**src/rtl/tap_mac_pkg.sv**
```systemverilog
// Shared types and sizing helpers for the tap_mac weighted-sum engine.
package tap_mac_pkg;

  typedef logic [1:0] state_t;

  localparam state_t S_IDLE = 2'd0;
  localparam state_t S_RUN  = 2'd1;
  localparam state_t S_DONE = 2'd2;

  // Full-precision width: one product plus enough headroom for NUM+1 of them.
  function automatic int acc_w(input int num, input int width, input int cw);
    return width + cw + $clog2(num + 1);
  endfunction

  function automatic int idx_w(input int num);
    return (num > 0) ? $clog2(num + 1) : 1;
  endfunction

endpackage

```
**src/rtl/tap_mac_if.sv**
```systemverilog
// Request/result bundle between a tap_mac and its upstream/downstream logic.
interface tap_mac_if #(
  parameter int NUM   = 0,
  parameter int WIDTH = 8,
  parameter int CW    = 8,
  parameter int ACC_W = tap_mac_pkg::acc_w(NUM, WIDTH, CW)
);
  logic                          start;
  logic [(NUM+1)*WIDTH-1:0]      taps;
  logic [(NUM+1)*CW-1:0]         coefs;
  logic                          busy;
  logic                          out_valid;
  logic                          out_ready;
  logic signed [ACC_W-1:0]       out_data;

  modport master (output start, taps, coefs, out_ready,
                  input  busy, out_valid, out_data);
  modport slave  (input  start, taps, coefs, out_ready,
                  output busy, out_valid, out_data);
endinterface

```
**src/rtl/tap_mac_dp.sv**
```systemverilog
// Datapath: snapshot registers, tap/coef select, one signed MAC per cycle,
// and the result register.
module tap_mac_dp
  import tap_mac_pkg::*;
#(
  parameter int NUM   = 0,
  parameter int WIDTH = 8,
  parameter int CW    = 8,
  parameter int ACC_W = acc_w(NUM, WIDTH, CW),
  parameter int IDX_W = idx_w(NUM)
) (
  input  logic                      clk,
  input  logic                      rst,
  input  logic                      load,
  input  logic                      acc_en,
  input  logic                      fin,
  input  logic [IDX_W-1:0]          idx,
  input  logic [(NUM+1)*WIDTH-1:0]  taps,
  input  logic [(NUM+1)*CW-1:0]     coefs,
  output logic signed [ACC_W-1:0]   out_data
);
  localparam int PW = WIDTH + CW;

  logic [(NUM+1)*WIDTH-1:0] taps_q, taps_d;
  logic [(NUM+1)*CW-1:0]    coefs_q, coefs_d;
  logic signed [ACC_W-1:0]  acc_q, acc_d, out_q, out_d, acc_sum;
  logic [WIDTH-1:0]         tap_sel;
  logic [CW-1:0]            coef_sel;
  logic signed [PW-1:0]     tap_ext, coef_ext, prod;

  always_comb begin
    tap_sel  = taps_q[int'(idx)*WIDTH +: WIDTH];
    coef_sel = coefs_q[int'(idx)*CW +: CW];
    tap_ext  = PW'($signed(tap_sel));
    coef_ext = PW'($signed(coef_sel));
    prod     = tap_ext * coef_ext;
    acc_sum  = acc_q + ACC_W'(prod);

    taps_d  = taps_q;
    coefs_d = coefs_q;
    acc_d   = acc_q;
    out_d   = out_q;
    if (load) begin
      taps_d  = taps;
      coefs_d = coefs;
      acc_d   = '0;
    end else if (acc_en) begin
      acc_d = acc_sum;
    end
    if (fin) out_d = acc_sum;
  end

  // NOTE: snapshot registers are ordinary flops, so they are reset like all other state.
  always_ff @(posedge clk or posedge rst) begin
    if (rst) begin
      taps_q  <= '0;
      coefs_q <= '0;
      acc_q   <= '0;
      out_q   <= '0;
    end else begin
      // NOTE: non-blocking assignments so every flop samples pre-edge values.
      taps_q  <= taps_d;
      coefs_q <= coefs_d;
      acc_q   <= acc_d;
      out_q   <= out_d;
    end
  end

  assign out_data = out_q;

endmodule

```
**src/rtl/tap_mac.sv**
```systemverilog
// Sequential weighted-sum engine: IDLE/RUN/DONE control and tap index,
// one product per cycle through tap_mac_dp, valid/ready result hand-off.
module tap_mac
  import tap_mac_pkg::*;
#(
  parameter int NUM   = 0,
  parameter int WIDTH = 8,
  parameter int CW    = 8
) (
  input  logic      clk,
  input  logic      rst,
  tap_mac_if.slave  bus
);
  localparam int ACC_W = acc_w(NUM, WIDTH, CW);
  localparam int IDX_W = idx_w(NUM);

  state_t           state_q, state_d;
  logic [IDX_W-1:0] idx_q, idx_d;
  logic             valid_q, valid_d;
  logic             dp_load, dp_acc, dp_fin;

  // NOTE: every signal gets a default first so no path leaves a latch behind.
  always_comb begin
    state_d = state_q;
    idx_d   = idx_q;
    valid_d = valid_q;
    dp_load = 1'b0;
    dp_acc  = 1'b0;
    dp_fin  = 1'b0;
    unique case (state_q)
      S_IDLE: if (bus.start) begin
        dp_load = 1'b1;
        idx_d   = '0;
        state_d = S_RUN;
      end
      S_RUN: begin
        dp_acc = 1'b1;
        idx_d  = idx_q + IDX_W'(1);
        if (idx_q == IDX_W'(NUM)) begin
          dp_fin  = 1'b1;
          valid_d = 1'b1;
          idx_d   = '0;
          state_d = S_DONE;
        end
      end
      S_DONE: if (bus.out_ready) begin
        valid_d = 1'b0;
        state_d = S_IDLE;
        // Consume and accept a new request on the same edge.
        if (bus.start) begin
          dp_load = 1'b1;
          idx_d   = '0;
          state_d = S_RUN;
        end
      end
      default: begin
        state_d = S_IDLE;
        valid_d = 1'b0;
        idx_d   = '0;
      end
    endcase
  end

  always_ff @(posedge clk or posedge rst) begin
    if (rst) begin
      state_q <= S_IDLE;
      idx_q   <= '0;
      valid_q <= 1'b0;
    end else begin
      state_q <= state_d;
      idx_q   <= idx_d;
      valid_q <= valid_d;
    end
  end

  tap_mac_dp #(
    .NUM(NUM), .WIDTH(WIDTH), .CW(CW), .ACC_W(ACC_W), .IDX_W(IDX_W)
  ) u_dp (
    .clk      (clk),
    .rst      (rst),
    .load     (dp_load),
    .acc_en   (dp_acc),
    .fin      (dp_fin),
    .idx      (idx_q),
    .taps     (bus.taps),
    .coefs    (bus.coefs),
    .out_data (bus.out_data)
  );

  assign bus.busy      = (state_q != S_IDLE);
  assign bus.out_valid = valid_q;

endmodule

```
**src/flat_wrapper.sv**
```systemverilog
// flat-port wrapper written by rule: the top's interface ports become plain ports
module tap_mac_flat import tap_mac_pkg::*;
#(
  parameter int NUM   = 0,
  parameter int WIDTH = 8,
  parameter int CW    = 8
)
  (clk, rst, bus_start, bus_taps, bus_coefs, bus_out_ready, bus_busy, bus_out_valid, bus_out_data);
  tap_mac_if #(.NUM(NUM), .WIDTH(WIDTH), .CW(CW)) bus_i ();
  input  logic clk;
  input  logic rst;
  input wire logic [$bits(bus_i.start)-1:0] bus_start;
  input wire logic [$bits(bus_i.taps)-1:0] bus_taps;
  input wire logic [$bits(bus_i.coefs)-1:0] bus_coefs;
  input wire logic [$bits(bus_i.out_ready)-1:0] bus_out_ready;
  output wire logic [$bits(bus_i.busy)-1:0] bus_busy;
  output wire logic [$bits(bus_i.out_valid)-1:0] bus_out_valid;
  output wire logic [$bits(bus_i.out_data)-1:0] bus_out_data;
  assign bus_i.start = bus_start;
  assign bus_i.taps = bus_taps;
  assign bus_i.coefs = bus_coefs;
  assign bus_i.out_ready = bus_out_ready;
  assign bus_busy = bus_i.busy;
  assign bus_out_valid = bus_i.out_valid;
  assign bus_out_data = bus_i.out_data;
  tap_mac #(.NUM(NUM), .WIDTH(WIDTH), .CW(CW)) u_core (.clk(clk), .rst(rst), .bus(bus_i));
endmodule
```
**config.mk**
```make
export PLATFORM = ihp-sg13g2
export DESIGN_NAME = tap_mac_flat
export DESIGN_NICKNAME = d
export VERILOG_FILES = /design/src/rtl/tap_mac_pkg.sv /design/src/rtl/tap_mac_if.sv /design/src/rtl/tap_mac_dp.sv /design/src/rtl/tap_mac.sv /design/src/flat_wrapper.sv
export SDC_FILE = /design/constraint.sdc
export NUM_CORES = 1
export LEC_CHECK = 0
export ABC_AREA = 1
export CELL_PAD_IN_SITES_DETAIL_PLACEMENT = 0
export CELL_PAD_IN_SITES_GLOBAL_PLACEMENT = 2
export CORE_AREA = 25 25 188 191
export CTS_BUF_LIST = sg13g2_buf_8
export DETAILED_ROUTE_END_ITERATION = 12
export DIE_AREA = 0 0 213 216
export DONT_BUFFER_PORTS = 1
export PLACE_DENSITY = 0.89
export SYNTH_ARGS = -nofsm -noshare
export SYNTH_HDL_FRONTEND = slang
export SYNTH_SLANG_ARGS = --single-unit
```
**constraint.sdc**
```tcl
create_clock -name clk -period 2.5 [get_ports clk]
set_input_delay 0 -clock clk [delete_from_list [all_inputs] [get_ports clk]]
set_output_delay 0 -clock clk [all_outputs]
set_load 0.01 [all_outputs]
```
Yosys cells after proc, flatten, opt, wreduce, memory -nomap -nowiden
Index checks and enable logic that the tools add are counted.
{"block": "totals", "register_bits": 52, "output_inout_bits": 18, "wordCells": 43}
{"block": "classes", "n_shift": 2, "mul": 1, "n_bitwise": 1, "muxes": 20, "eq_ne": 5, "n_addsub": 2, "n_reduce_logical": 5}
{"cell": "16-bit 2-to-1 mux", "n": 2}
{"cell": "16-bit adder", "n": 1}
{"cell": "8-bit by 8-bit multiplier with 16-bit output", "n": 1}
{"cell": "8-bit by 5-bit indexed part select with 8-bit output", "n": 2}
{"cell": "1-bit 2-to-1 mux", "n": 11}
{"cell": "2-bit 2-to-1 mux", "n": 3}
{"cell": "2-bit != test (second input constant)", "n": 3}
{"cell": "1-bit one-hot mux with 3 select lines", "n": 2}
{"cell": "2-bit one-hot mux with 3 select lines", "n": 1}
{"cell": "3-bit AND reduction", "n": 2}
{"cell": "2-bit nonzero test", "n": 2}
{"cell": "2-bit by 1-bit == test with 1-bit output (second input constant)", "n": 1}
{"cell": "2-bit == test (second input constant)", "n": 1}
{"cell": "2-bit zero test", "n": 1}
{"cell": "1-bit one-hot mux with 2 select lines", "n": 1}
{"cell": "1-bit adder (second input constant)", "n": 1}
{"cell": "1-bit inverter", "n": 1}

Depth between registers and ports, before layout
Gate-level depths: netlist of run 1.
{"block": "depth", "word_depth": 5, "depth_mapped": 36}

Cells and area by module
From an unflattened synthesis of run 1, not the netlist that was laid out.
{"block": "unflattened", "hier_cells": 785, "hier_area_um2": 9824.8}
{"module": "tap_mac_dp", "cells_each": 765, "instances": 1, "area_per_inst_um2": 9534.5}
{"module": "tap_mac", "cells_each": 20, "instances": 1, "area_per_inst_um2": 290.3}

Worst setup path after synthesis of run 1
No wires, ideal clock.
{"block": "synth_path", "path_kind": "register to register", "start": "register u_core.u_dp.coefs_q[7]", "end": "register u_core.u_dp.acc_q[15]", "t_required_ns": 2.382, "setup_ns": 0.118, "arrival_ns": 2.294, "path_stages_with_launch": 24, "slack_ns": 0.087, "path_cell_list": "dfrbpq_1 > inv_4 > buf_8 > nor2_2 > xnor2_1 > xnor2_1 > xnor2_1 > xor2_1 > xor2_1 > xor2_1 > xor2_1 > nor2b_1 > a21o_1 > xnor2_1 > nand2_1 > nor2b_1 > nand3_1 > nand2_2 > nand3_1 > nand2_2 > nand2_2 > nand2_2 > nand3_1 > nand2_1"}
{"block": "synth_via", "elab_chain_len": 5}
{"item": "from (decl)", "line": "tap_mac_dp.sv:25", "source": "logic [(NUM+1)*CW-1:0] coefs_q, coefs_d;"}
{"item": "from (signal assigned)", "line": "tap_mac_dp.sv:63", "source": "coefs_q <= coefs_d;"}
{"item": "8-bit by 5-bit indexed part select with 8-bit output", "line": "tap_mac_dp.sv:33", "source": "coef_sel = coefs_q[int'(idx)*CW +: CW];"}
{"item": "8-bit by 8-bit multiplier with 16-bit output", "line": "tap_mac_dp.sv:36", "source": "prod = tap_ext * coef_ext;"}
{"item": "16-bit adder", "line": "tap_mac_dp.sv:37", "source": "acc_sum = acc_q + ACC_W'(prod);"}
{"item": "16-bit 2-to-1 mux", "line": "tap_mac_dp.sv:47", "source": "end else if (acc_en) begin"}
{"item": "16-bit 2-to-1 mux", "line": "tap_mac_dp.sv:43", "source": "if (load) begin"}
{"item": "to (signal assigned)", "line": "tap_mac_dp.sv:58", "source": "acc_q <= '0;"}
{"item": "to (signal assigned)", "line": "tap_mac_dp.sv:64", "source": "acc_q <= acc_d;"}
{"item": "to (decl)", "line": "tap_mac_dp.sv:26", "source": "logic signed [ACC_W-1:0] acc_q, acc_d, out_q, out_d, acc_sum;"}
Every way passes these cells. The select of a mux whose other input is x is not followed.
A chain may end at the register's enable or synchronous reset.

Worst setup path after layout of run 1
{"block": "layout_path", "start": "register u_core.u_dp.taps_q[1]", "end": "register u_core.u_dp.out_q[14] (netlist: u_core.u_dp.out_data[14])"}
{"block": "layout_via", "elab_chain_len": 3}
{"item": "from (decl)", "line": "tap_mac_dp.sv:24", "source": "logic [(NUM+1)*WIDTH-1:0] taps_q, taps_d;"}
{"item": "from (signal assigned)", "line": "tap_mac_dp.sv:62", "source": "taps_q <= taps_d;"}
{"item": "8-bit by 5-bit indexed part select with 8-bit output", "line": "tap_mac_dp.sv:32", "source": "tap_sel = taps_q[int'(idx)*WIDTH +: WIDTH];"}
{"item": "8-bit by 8-bit multiplier with 16-bit output", "line": "tap_mac_dp.sv:36"}
{"item": "16-bit adder", "line": "tap_mac_dp.sv:37"}
{"item": "to (signal assigned)", "line": "tap_mac_dp.sv:65", "source": "out_q <= out_d;"}
{"item": "to (decl)", "line": "tap_mac_dp.sv:26"}
Every way passes these cells.

==> results.json, run 1 <==
{
  "status": "finished, violations left",
  "violations": "negative setup slack",
  "syn_inst": 780,
  "hold_path_class": "in2reg",
  "hp-start": "bus_start",
  "routedWlPerCell_um": 18.1,
  "yosysMostFrequentCell": "nand2_1",
  "nWellTaps": 0,
  "grt_pass1_vias": 5258,
  "io_pins": 38,
  "synth.top_cell.area_share": 0.260,
  "relSlewSlack": 0.889,
  "drc": 0,
  "antenna_found_initial": 0,
  "dp_hpwl_mm": 16.1,
  "reg2reg_slack_ps": -180,
  "r2r_cells": 24,
  "synth_cell_type_count": 29,
  "synth_xor_area_frac": 0.192,
  "drv_cap": 0,
  "die_h_um": 216,
  "avgSynthCellArea_sq_um": 12.3,
  "grt-busiest-layer": "Metal2",
  "fin_area_sq_um": 12000,
  "cts_tree": "done",
  "drtAntennaViolNets": 0,
  "diodes": 0,
  "ys.warnings.count": 1,
  "seq_area_frac_synth": 0.260,
  "ctsRootBufferMaster": "buf_8",
  "drv_fanout": 0,
  "hold_viol": 0,
  "layout_min_cycle_time_ps": 2680,
  "port_buffers": 0,
  "critical_path_class": "reg2reg",
  "yosysTopAreaCell": "dfrbpq_1",
  "drt_wl_total_mm": 19.5,
  "yosys.area_share.simple": 0.290,
  "clockBufferDepth": 2,
  "slew_viol_final": 0,
  "coreArea_sq_um": 26400,
  "worst_setup_path_end_kind": "register",
  "synth_comb_area_leader": "simple AND/OR/NAND/NOR gates",
  "setup_viol": 8,
  "synth-main-ff-cell": "dfrbpq_1",
  "start_util": 0.364,
  "min_to": "u_core.state_q[0]",
  "skew_ps": 4.41,
  "fillers": 1720,
  "hold_depth": 3,
  "r2r-end": "u_core.u_dp.out_data[14]",
  "layout_setup_ws_ps": -185,
  "timing.rr.start": "u_core.u_dp.taps_q[1]",
  "synth_area_sq_um": 9600,
  "grt_use_total": 0.0570,
  "clk_pin_slew_ps": 30,
  "syn_nets": 800,
  "grt_use_metal2": 0.147,
  "grt_start_max_net_pins": 9,
  "die-area_sq_um": 46000,
  "use_metal3": 0.0858,
  "critPathMaxFanout": 6,
  "drive_gt1_frac": 0.132,
  "use_metal4": 0.00131,
  "worstMarginPinSlew_ps": 279,
  "nets": 1092,
  "cp.arrival_ps": 2750,
  "max_freq_ghz": 0.372,
  "rsz0062_at_grt": "true",
  "syn_to_final_growth_pct": 25.2,
  "fin_crit_sh": 1.07,
  "crit_required_ps": 2570,
  "netlist_top_cells_area": "dfrbpq_1 26%, xnor2_1 13%, nand2_1 9.1%",
  "synth_common_cells": "120 x nand2_1, 97 x inv_1, 83 x xnor2_1",
  "die_x_um": 213,
  "clock_latency_ps": 180,
  "worstSetupStartpointType": "register",
  "synth-compound-area-share": 0.129,
  "htreeDepth": 3,
  "first_pass_iters": 4,
  "overflow": 0,
  "routed_via_density": 4.97,
  "gp_congestion": 0.497,
  "fp-row-count": 43,
  "cts_buffers": 9,
  "routed-via-count": 5340,
  "cts.sinks": 51,
  "grt_pass1_wl_mm": 31.3,
  "dr.first_iter.drc_count": 202,
  "synthMuxAreaShare": 0.0170,
  "placed_cell_area_sq_um": 11000,
  "synth_seq_cells": 51
}
worst max path at each step:
stage / slack, ps / endpoint / cells past startpoint / from
after floorplan: 90 / u_core.u_dp.acc_q[15] / 23 / u_core.u_dp.coefs_q[7]
after global placement: -130 / u_core.u_dp.acc_q[15] / 22 / u_core.u_dp.taps_q[3]
after detailed placement: -200 / u_core.u_dp.out_data[15] / 22 / u_core.u_dp.taps_q[4]
after CTS: -100 / u_core.u_dp.out_data[14] / 24 / u_core.u_dp.taps_q[1]
after global routing: -460 / u_core.u_dp.acc_q[15] / 24 / u_core.u_dp.taps_q[1]
final: -180 / u_core.u_dp.out_data[14] / 24 / u_core.u_dp.taps_q[1]
cell type report:
| class | count | area (sq um) | area share |
|---|---|---|---|
| Multi-Input combinational cell | 597 | 6150 | 0.511 |
| Sequential cell | 51 | 2520 | 0.210 |
| Timing Repair Buffer | 307 | 2510 | 0.209 |
| Inverter | 106 | 601 | 0.0500 |
| Clock buffer | 9 | 212 | 0.0177 |
| Clock inverter | 5 | 27.2 | 0.00226 |
worst max-delay path, cell delays in order (launching register included):
cell,delay (ps)
dfrbpq_2,210
buf_1,80
inv_2,40
nand2_2,70
xnor2_1,120
xnor2_1,140
xnor2_1,140
xor2_1,170
xnor2_1,140
xnor2_1,140
xor2_1,170
xnor2_1,140
xor2_1,160
o21ai_1,100
nand2_2,60
nand3_1,90
nand2_1,60
inv_2,40
o21ai_1,110
nand3_1,130
nand2_2,60
nand2_2,50
nand2_2,30
nand3_1,80
nand2_1,50
routing by layer:
metal	wire, um	vias to the layer above
Metal1	-	3054
Metal2	11300	2197
Metal3	7610	83
Metal4	511	6
Metal5	19	-
cells by family (layout without fill, tap and decap cells):
kind of cell,count (synthesis),in the layout
DFF,51,51
AOI/OAI and AO/OA,128,128
muxes,9,9
xor gates and xnor gates,127,127
buffers and inverters,132,427
and+or+nand+nor,333,333
cell usage in the layout (no fill, tap or decap), drive strengths merged:
cell         Yosys  final
buf             26    299
nand2          160    160
inv            106    111
xnor2           83     83
nor2            70     70
o21ai           59     59
dfrbpq          51     51
a21oi           50     50
xor2            44     44
nand3           42     42
nor2b           26     26
dlygate4sd3      0     17
a21o            15     15
nand2b          14     14
and2            12     12
mux2             9      9
nand3b           5      5
a22oi            4      4
nor3             4      4
sequential cells by signal, indices dropped and copies added (netlist names):
register,cells
u_core.u_dp.taps_q,8
u_core.u_dp.acc_q,16
u_core.u_dp.out_data,16
u_core.state_q,2
u_core.bus.out_valid,1
u_core.u_dp.coefs_q,8
timing repair:
action / CTS / global route
pin swaps: 17 / 38
setup endpoints to repair: 12 / 18
setup buffers: 39 / 14
resized for setup: 24 / 36
hold buffers: 17 / 0
endpoints found under the hold margin: 18 / 0
stage by stage:
step / std cells / worst slack [ps] / hold slack, ps / utilization / setup TNS (ps)
2_1_floorplan: 780 / 87.3 / 114 / - / 0
3_3_place_gp: 1005 / -132 / 119 / 0.418 / -937
3_5_place_dp: 1005 / -196 / 120 / 0.418 / -1350
4_1_cts: 1075 / -101 / 59.3 / 0.451 / -947
5_1_grt: 1075 / -455 / 76.5 / 0.456 / -4520
6_report: 1075 / -185 / 57.8 / 0.456 / -1350
Power of run 1 is not shown: default switching activity piles up to over one toggle a cycle in this logic, so the estimate is an artifact.
==> inputs of run 2 (changes only) <==
--- a/config.mk
+++ b/config.mk
@@ -5,15 +5,14 @@
 export SDC_FILE = /design/constraint.sdc
 export NUM_CORES = 1
 export LEC_CHECK = 0
-export ABC_AREA = 1
 export CELL_PAD_IN_SITES_DETAIL_PLACEMENT = 0
 export CELL_PAD_IN_SITES_GLOBAL_PLACEMENT = 2
-export CORE_AREA = 25 25 188 191
+export CORE_AREA = 25 25 194 197
 export CTS_BUF_LIST = sg13g2_buf_8
 export DETAILED_ROUTE_END_ITERATION = 12
-export DIE_AREA = 0 0 213 216
+export DIE_AREA = 0 0 219 222
 export DONT_BUFFER_PORTS = 1
-export PLACE_DENSITY = 0.89
+export PLACE_DENSITY = 0.94
 export SYNTH_ARGS = -nofsm -noshare
 export SYNTH_HDL_FRONTEND = slang
 export SYNTH_SLANG_ARGS = --single-unit
==> constraint.sdc (replaced) <==
create_clock -name clk -period 2.7 [get_ports clk]
set_input_delay 0 -clock clk [delete_from_list [all_inputs] [get_ports clk]]
set_output_delay 0 -clock clk [all_outputs]
set_load 0.01 [all_outputs]
==> run 2 against run 1 <==
  * The flow still finishes with violations (negative setup slack)
  * Synthesized area up 23%
  * Sequential share of layout area down 2.3 points
  * Worst hold slack worse by 28 ps
  * Global-route usage up 0.92 points
  * Non-clock buffer count down 36
  * Cell area up 12%
  * Synthesized cell count up 18%
  * Via count up 27%
  * Clock-buffer cell count unchanged
  * Die area up 5.7%
  * Wire length up 26%
==> results.json, run 2 <==
{
  "netlist_top_cells_area": "dfrbpq_1 21%, xnor2_1 12%, o21ai_1 7.9%",
  "drt_wl_total_mm": 24.6,
  "dp_hpwl_mm": 19.9,
  "avgSynthCellArea_sq_um": 12.7,
  "routed-via-count": 6783,
  "start_util": 0.410,
  "io_pins": 38,
  "overflow": 0,
  "ff_latch_area_sq_um": 2520,
  "final_cell_mix": "202 x buf_1, 108 x nand2_1, 102 x o21ai_1",
  "synth_cell_type_count": 37,
  "critPathMaxFanout": 6,
  "drv_cap": 0,
  "drc": 0,
  "cp.arrival_ps": 2790,
  "cp_slowest_cell": "dfrbpq_2",
  "skew_ps": 3.08,
  "critPathBufInv": 4,
  "routed_via_density": 5.97,
  "cts.sinks": 51,
  "ys.warnings.count": 1,
  "hold_path_class": "in2reg",
  "worstSetupStartpointType": "register",
  "slowest_delay_ps": 230,
  "use_metal4": 0.000551,
  "yosysMostFrequentCell": "nand2_1",
  "first_pass_iters": 5,
  "synth.top_cell.area_share": 0.212,
  "worstMarginPinSlew_ps": 285,
  "grt_use_total": 0.0661,
  "fin_area_sq_um": 13500,
  "seq_area_frac_synth": 0.212,
  "diodes": 0,
  "grt_start_max_net_pins": 9,
  "syn_nets": 943,
  "synth_common_cells": "113 x nand2_1, 102 x o21ai_1, 99 x xnor2_1",
  "gp_congestion": 0.470,
  "post-route-util": 0.471,
  "grt-busiest-layer": "Metal2",
  "critical_path_class": "reg2reg",
  "port_buffers": 0,
  "path_delay_family": "XOR/XNOR gates",
  "routedWlPerCell_um": 21.7,
  "clockBufferDepth": 2,
  "die_h_um": 222,
  "rsz0062_at_grt": "true",
  "worst_setup_path_end_kind": "register",
  "place_inst": 1068,
  "yosysTopAreaCell": "dfrbpq_1",
  "synth-main-ff-cell": "dfrbpq_1",
  "cts_buffers": 9,
  "slew_viol_final": 0,
  "clock_latency_ps": 180,
  "timing.rr.start": "u_core.u_dp.coefs_q[5]",
  "status": "finished, violations left",
  "fillers": 1826,
  "grt_use_metal2": 0.176,
  "cts_tree": "done",
  "max_freq_ghz": 0.366,
  "hold_viol": 0,
  "syn_to_final_growth_pct": 14.8,
  "relSlewSlack": 0.886,
  "whs_ps": 29.8,
  "setup_viol": 4,
  "stdcell_count": 1136,
  "grt_pass1_vias": 6487,
  "fin_crit_sh": 1.01,
  "drive_gt1_frac": 0.0995,
  "layout_min_cycle_time_ps": 2730,
  "dr.first_iter.drc_count": 323,
  "layout_commonest_cell": "buf_1",
  "grt_pass1_wl_mm": 38.7,
  "syn_inst": 923,
  "synth_seq_cells": 51,
  "use_metal3": 0.0977,
  "drv_fanout": 0,
  "crit_required_ps": 2750,
  "drtAntennaViolNets": 0,
  "ctsRootBufferMaster": "buf_8",
  "coreArea_sq_um": 28700,
  "hp-start": "bus_start",
  "critPathLaunch": "u_core.u_dp.coefs_q[5]",
  "fp-row-count": 45,
  "crit_chain": "nand2_2, buf_1, and2_1, o21ai_1, xor2_1, buf_1, xor2_1, nor4_1, nor4_2, xnor2_1, xnor2_1, nor3_1, a221oi_1, buf_2, buf_8, a21o_1, a221oi_1, mux2_1, o21ai_1",
  "synth_area_sq_um": 11800,
  "die_x_um": 219,
  "layout_setup_ws_ps": -33.5,
  "nWellTaps": 0,
  "htreeDepth": 3,
  "clk_pin_slew_ps": 30,
  "placed_cell_area_sq_um": 12400,
  "nets": 1153,
  "die-area_sq_um": 48600,
  "multiInputGateArea_sq_um": 8110,
  "antenna_found_initial": 0,
  "violations": "negative setup slack"
}
-- run 2: changes by cell type in the layout (fill, tap and decap cells not counted), sizes merged, moves of 15 or more --
cell and delta:
nand2 -39, xnor2 +16, nor3 +20, buf -36
inv -75, o21ai +43, a22oi +25, nor2b -16
a21o +15, nand4 +16
-- run 2: cell families after synthesis --
family | Yosys count | share of synthesized area
simple gates | 378 | 0.279
compound gates | 233 | 0.201
xor+xnor | 139 | 0.172
buf+inv | 103 | 0.107
flops | 51 | 0.212
mux | 19 | 0.0293
-- run 2: layout make-up --
class | count | area share
Clock inverter | 5 | 0.00202
Sequential cell | 51 | 0.187
Timing Repair Buffer | 271 | 0.182
Multi-Input combinational cell | 769 | 0.601
Clock buffer | 9 | 0.0157
Inverter | 31 | 0.0125
-- run 2: path summary, 6_finish.rpt --
check | to | slack, ps | cells past startpoint
setup reg to reg | u_core.u_dp.out_data[12] | -30 | 19
max in group asynchronous | u_core.u_dp.out_data[15] | 1780 | 4
hold reg to reg | u_core.u_dp.out_data[0] | 320 | 2
min in group asynchronous | u_core.u_dp.coefs_q[1] | 150 | 1
setup / recovery | u_core.u_dp.out_data[12] | -30 | 19
hold / removal | u_core.u_dp.acc_q[15] | 30 | 2
-- run 2: timing repair --
item                                   4_1_cts  5_1_grt
hold buffers                                17        0
endpoints found under the hold margin       18        0
pin swaps                                   19       59
resized for setup                           16       44
setup buffers                               11       26
setup endpoints to repair                   10       14
-- run 2: per-layer routing --
| metal | wire, um | part of all wire |
|---|---|---|
| Metal4 | 707 | 0.029 |
| Metal5 | 6 | 0.00024 |
| Metal3 | 9660 | 0.39 |
| Metal2 | 14200 | 0.58 |
-- run 2: stage by stage --
step	setup slack (ps)	setup TNS [ps]
floorplan	210	0
global placement	-47.7	-157
detailed placement	-122	-636
CTS	4.74	0
global route	-203	-1700
finish	-33.5	-118
-- run 2: worst reg2reg max path, delay by kind of cell, from the launching register on --
family / cells / stage delay, ps
buffers and inverters: 4 / 390
AO/OA/AOI/OAI: 5 / 560
multiplexers: 1 / 220
flip-flops: 1 / 230
AND/OR/NAND/NOR: 5 / 520
XOR/XNOR: 4 / 680
Power of run 2 is left out for the same reason.
==> inputs of run 3 (changes only) <==
--- a/config.mk
+++ b/config.mk
@@ -13,6 +13,7 @@
 export DIE_AREA = 0 0 219 222
 export DONT_BUFFER_PORTS = 1
 export PLACE_DENSITY = 0.94
+export SETUP_SLACK_MARGIN = 0.2
 export SYNTH_ARGS = -nofsm -noshare
 export SYNTH_HDL_FRONTEND = slang
 export SYNTH_SLANG_ARGS = --single-unit
==> run 3 against run 2 <==
  * The run still ends with negative setup slack unresolved
  * Maximum frequency is 0.80% lower
  * Setup slack got worse by 22 ps
  * Cell area increased by 1.1%
  * Via count is 0.87% higher
  * Register-to-register slack got worse by 20 ps
  * Clock skew is 0.64 ps lower
  * Die area unchanged
  * Cell count rose by 0.97%
  * Wire length up 0.72%
  * Flip-flop and latch count did not move
  * Sequential share of layout area decreased by 0.20 points
  * Largest cell class unchanged
==> results.json, run 3 (same netlist as run 2, synthesis figures left out) <==
{
  "diodes": 0,
  "worstSetupStartpointType": "register",
  "cts.sinks": 51,
  "htreeDepth": 3,
  "coreArea_sq_um": 28700,
  "layout_min_cycle_time_ps": 2760,
  "drv_cap": 0,
  "final_cell_mix": "214 x buf_1, 107 x nand2_1, 102 x o21ai_1",
  "cts_buffers": 9,
  "routed_via_density": 5.97,
  "syn_to_final_growth_pct": 16.0,
  "fillers": 1821,
  "fin_crit_sh": 1.02,
  "dp_hpwl_mm": 19.9,
  "port_buffers": 0,
  "drc": 0,
  "place_inst": 1068,
  "start_util": 0.410,
  "nWellTaps": 0,
  "dr.first_iter.drc_count": 336,
  "die_h_um": 222,
  "worstMarginPinSlew_ps": 282,
  "violations": "negative setup slack",
  "status": "finished, violations left",
  "max_freq_ghz": 0.363,
  "overflow": 0,
  "layout_commonest_cell": "buf_1",
  "gp_congestion": 0.470,
  "worst_setup_path_end_kind": "register",
  "drv_fanout": 0,
  "multiInputGateArea_sq_um": 8170,
  "setup_viol": 6,
  "ff_latch_area_sq_um": 2520,
  "ctsRootBufferMaster": "buf_8",
  "routedWlPerCell_um": 21.6,
  "fp-row-count": 45,
  "grt_start_max_net_pins": 9,
  "first_pass_iters": 5,
  "skew_ps": 2.44,
  "slew_viol_final": 0,
  "hold_viol": 0,
  "hold_path_class": "in2reg",
  "relSlewSlack": 0.888,
  "clk_pin_slew_ps": 30,
  "rsz0062_at_grt": "true",
  "layout_setup_ws_ps": -55.6,
  "crit_required_ps": 2770,
  "drive_gt1_frac": 0.107,
  "drt_wl_total_mm": 24.8,
  "die-area_sq_um": 48600,
  "routed-via-count": 6842,
  "antenna_found_initial": 0,
  "wl_metal2_mm": 14.2,
  "clock_latency_ps": 180,
  "cp.arrival_ps": 2830,
  "stdcell_count": 1147,
  "top_layer": "Metal4",
  "grt_pass1_wl_mm": 39.1,
  "critical_path_class": "reg2reg",
  "cts_tree": "done",
  "die_x_um": 219,
  "io_pins": 38,
  "wl_metal3_mm": 9.73,
  "route.metal4.wl_um": 898,
  "clockBufferDepth": 2,
  "grt_pass1_vias": 6538,
  "grt_use_total": 0.0668,
  "critPathMaxFanout": 5,
  "nets": 1164,
  "drtAntennaViolNets": 0
}
-- run 3: cell count changes in the layout (fill, tap and decap cells not counted), moves of 2 or more --
cell and delta:
buf_1 +12, nor2_1 -4, nor2_2 +4, buf_4 -3
nor3_1 -3, nor3_2 +3, buf_8 +2
-- run 3: final cells by class --
cell class	count	share of cell area
multi-input cells	769	0.598
repair buffers	282	0.187
flip-flops and latches	51	0.185
clock buffers	9	0.0156
inverters	31	0.0125
clock inverters	5	0.00199
-- run 3: final timing paths --
kind	start	endpoint	slack, ps	depth (start not counted)
min in group asynchronous	rst	u_core.u_dp.coefs_q[1]	150	1
setup reg to reg	u_core.u_dp.taps_q[2]	u_core.u_dp.acc_q[15]	-60	20
max in group asynchronous	rst	u_core.u_dp.out_data[15]	1770	4
hold / removal	bus_start	u_core.u_dp.acc_q[15]	30	2
setup / recovery	u_core.u_dp.taps_q[2]	u_core.u_dp.acc_q[15]	-60	20
hold reg to reg	u_core.u_dp.out_data[3]	u_core.u_dp.out_data[3]	320	2
-- run 3: routing by layer --
layer	vias to the layer above	track usage
Metal3	145	0.0979
Metal4	0	0.000642
Metal2	3067	0.178
Metal5	-	0
Metal1	3630	-
-- run 3: through the flow --
stage	instance area (sq um)	setup TNS (ps)	hold slack, ps	util	setup WS, ps
2_1_floorplan	11800	0	95.6	-	210
3_3_place_gp	12400	-157	105	0.434	-47.7
3_5_place_dp	12400	-636	104	0.434	-122
4_1_cts	13300	0	18.1	0.463	16.6
5_1_grt	13600	-2400	11.7	0.476	-276
6_report	13600	-259	28.7	0.476	-55.6
-- run 3: worst max-delay path: stages (launching register included) --
cell      delay [ps]
dfrbpq_2         220
buf_1            100
nand2_1          110
o21ai_1          140
nand2_2          110
o21ai_1           60
buf_2            120
and4_1           190
nor4_2            70
nor4_2           150
xnor2_1          150
xnor2_1          230
nand2_1           90
a221oi_1         140
buf_2            120
buf_1             80
o21ai_1           60
buf_2            100
mux2_1           140
nor4_2           170
a21o_1           100
-- run 3: timing repair --
item,in CTS,in global routing
hold endpoints to repair,18,0
resized for setup,36,33
pin swaps,41,61
setup endpoints to repair,13,18
cloned,0,0
hold buffers,17,0
setup buffers,26,22
Power of run 3 is left out for the same reason.
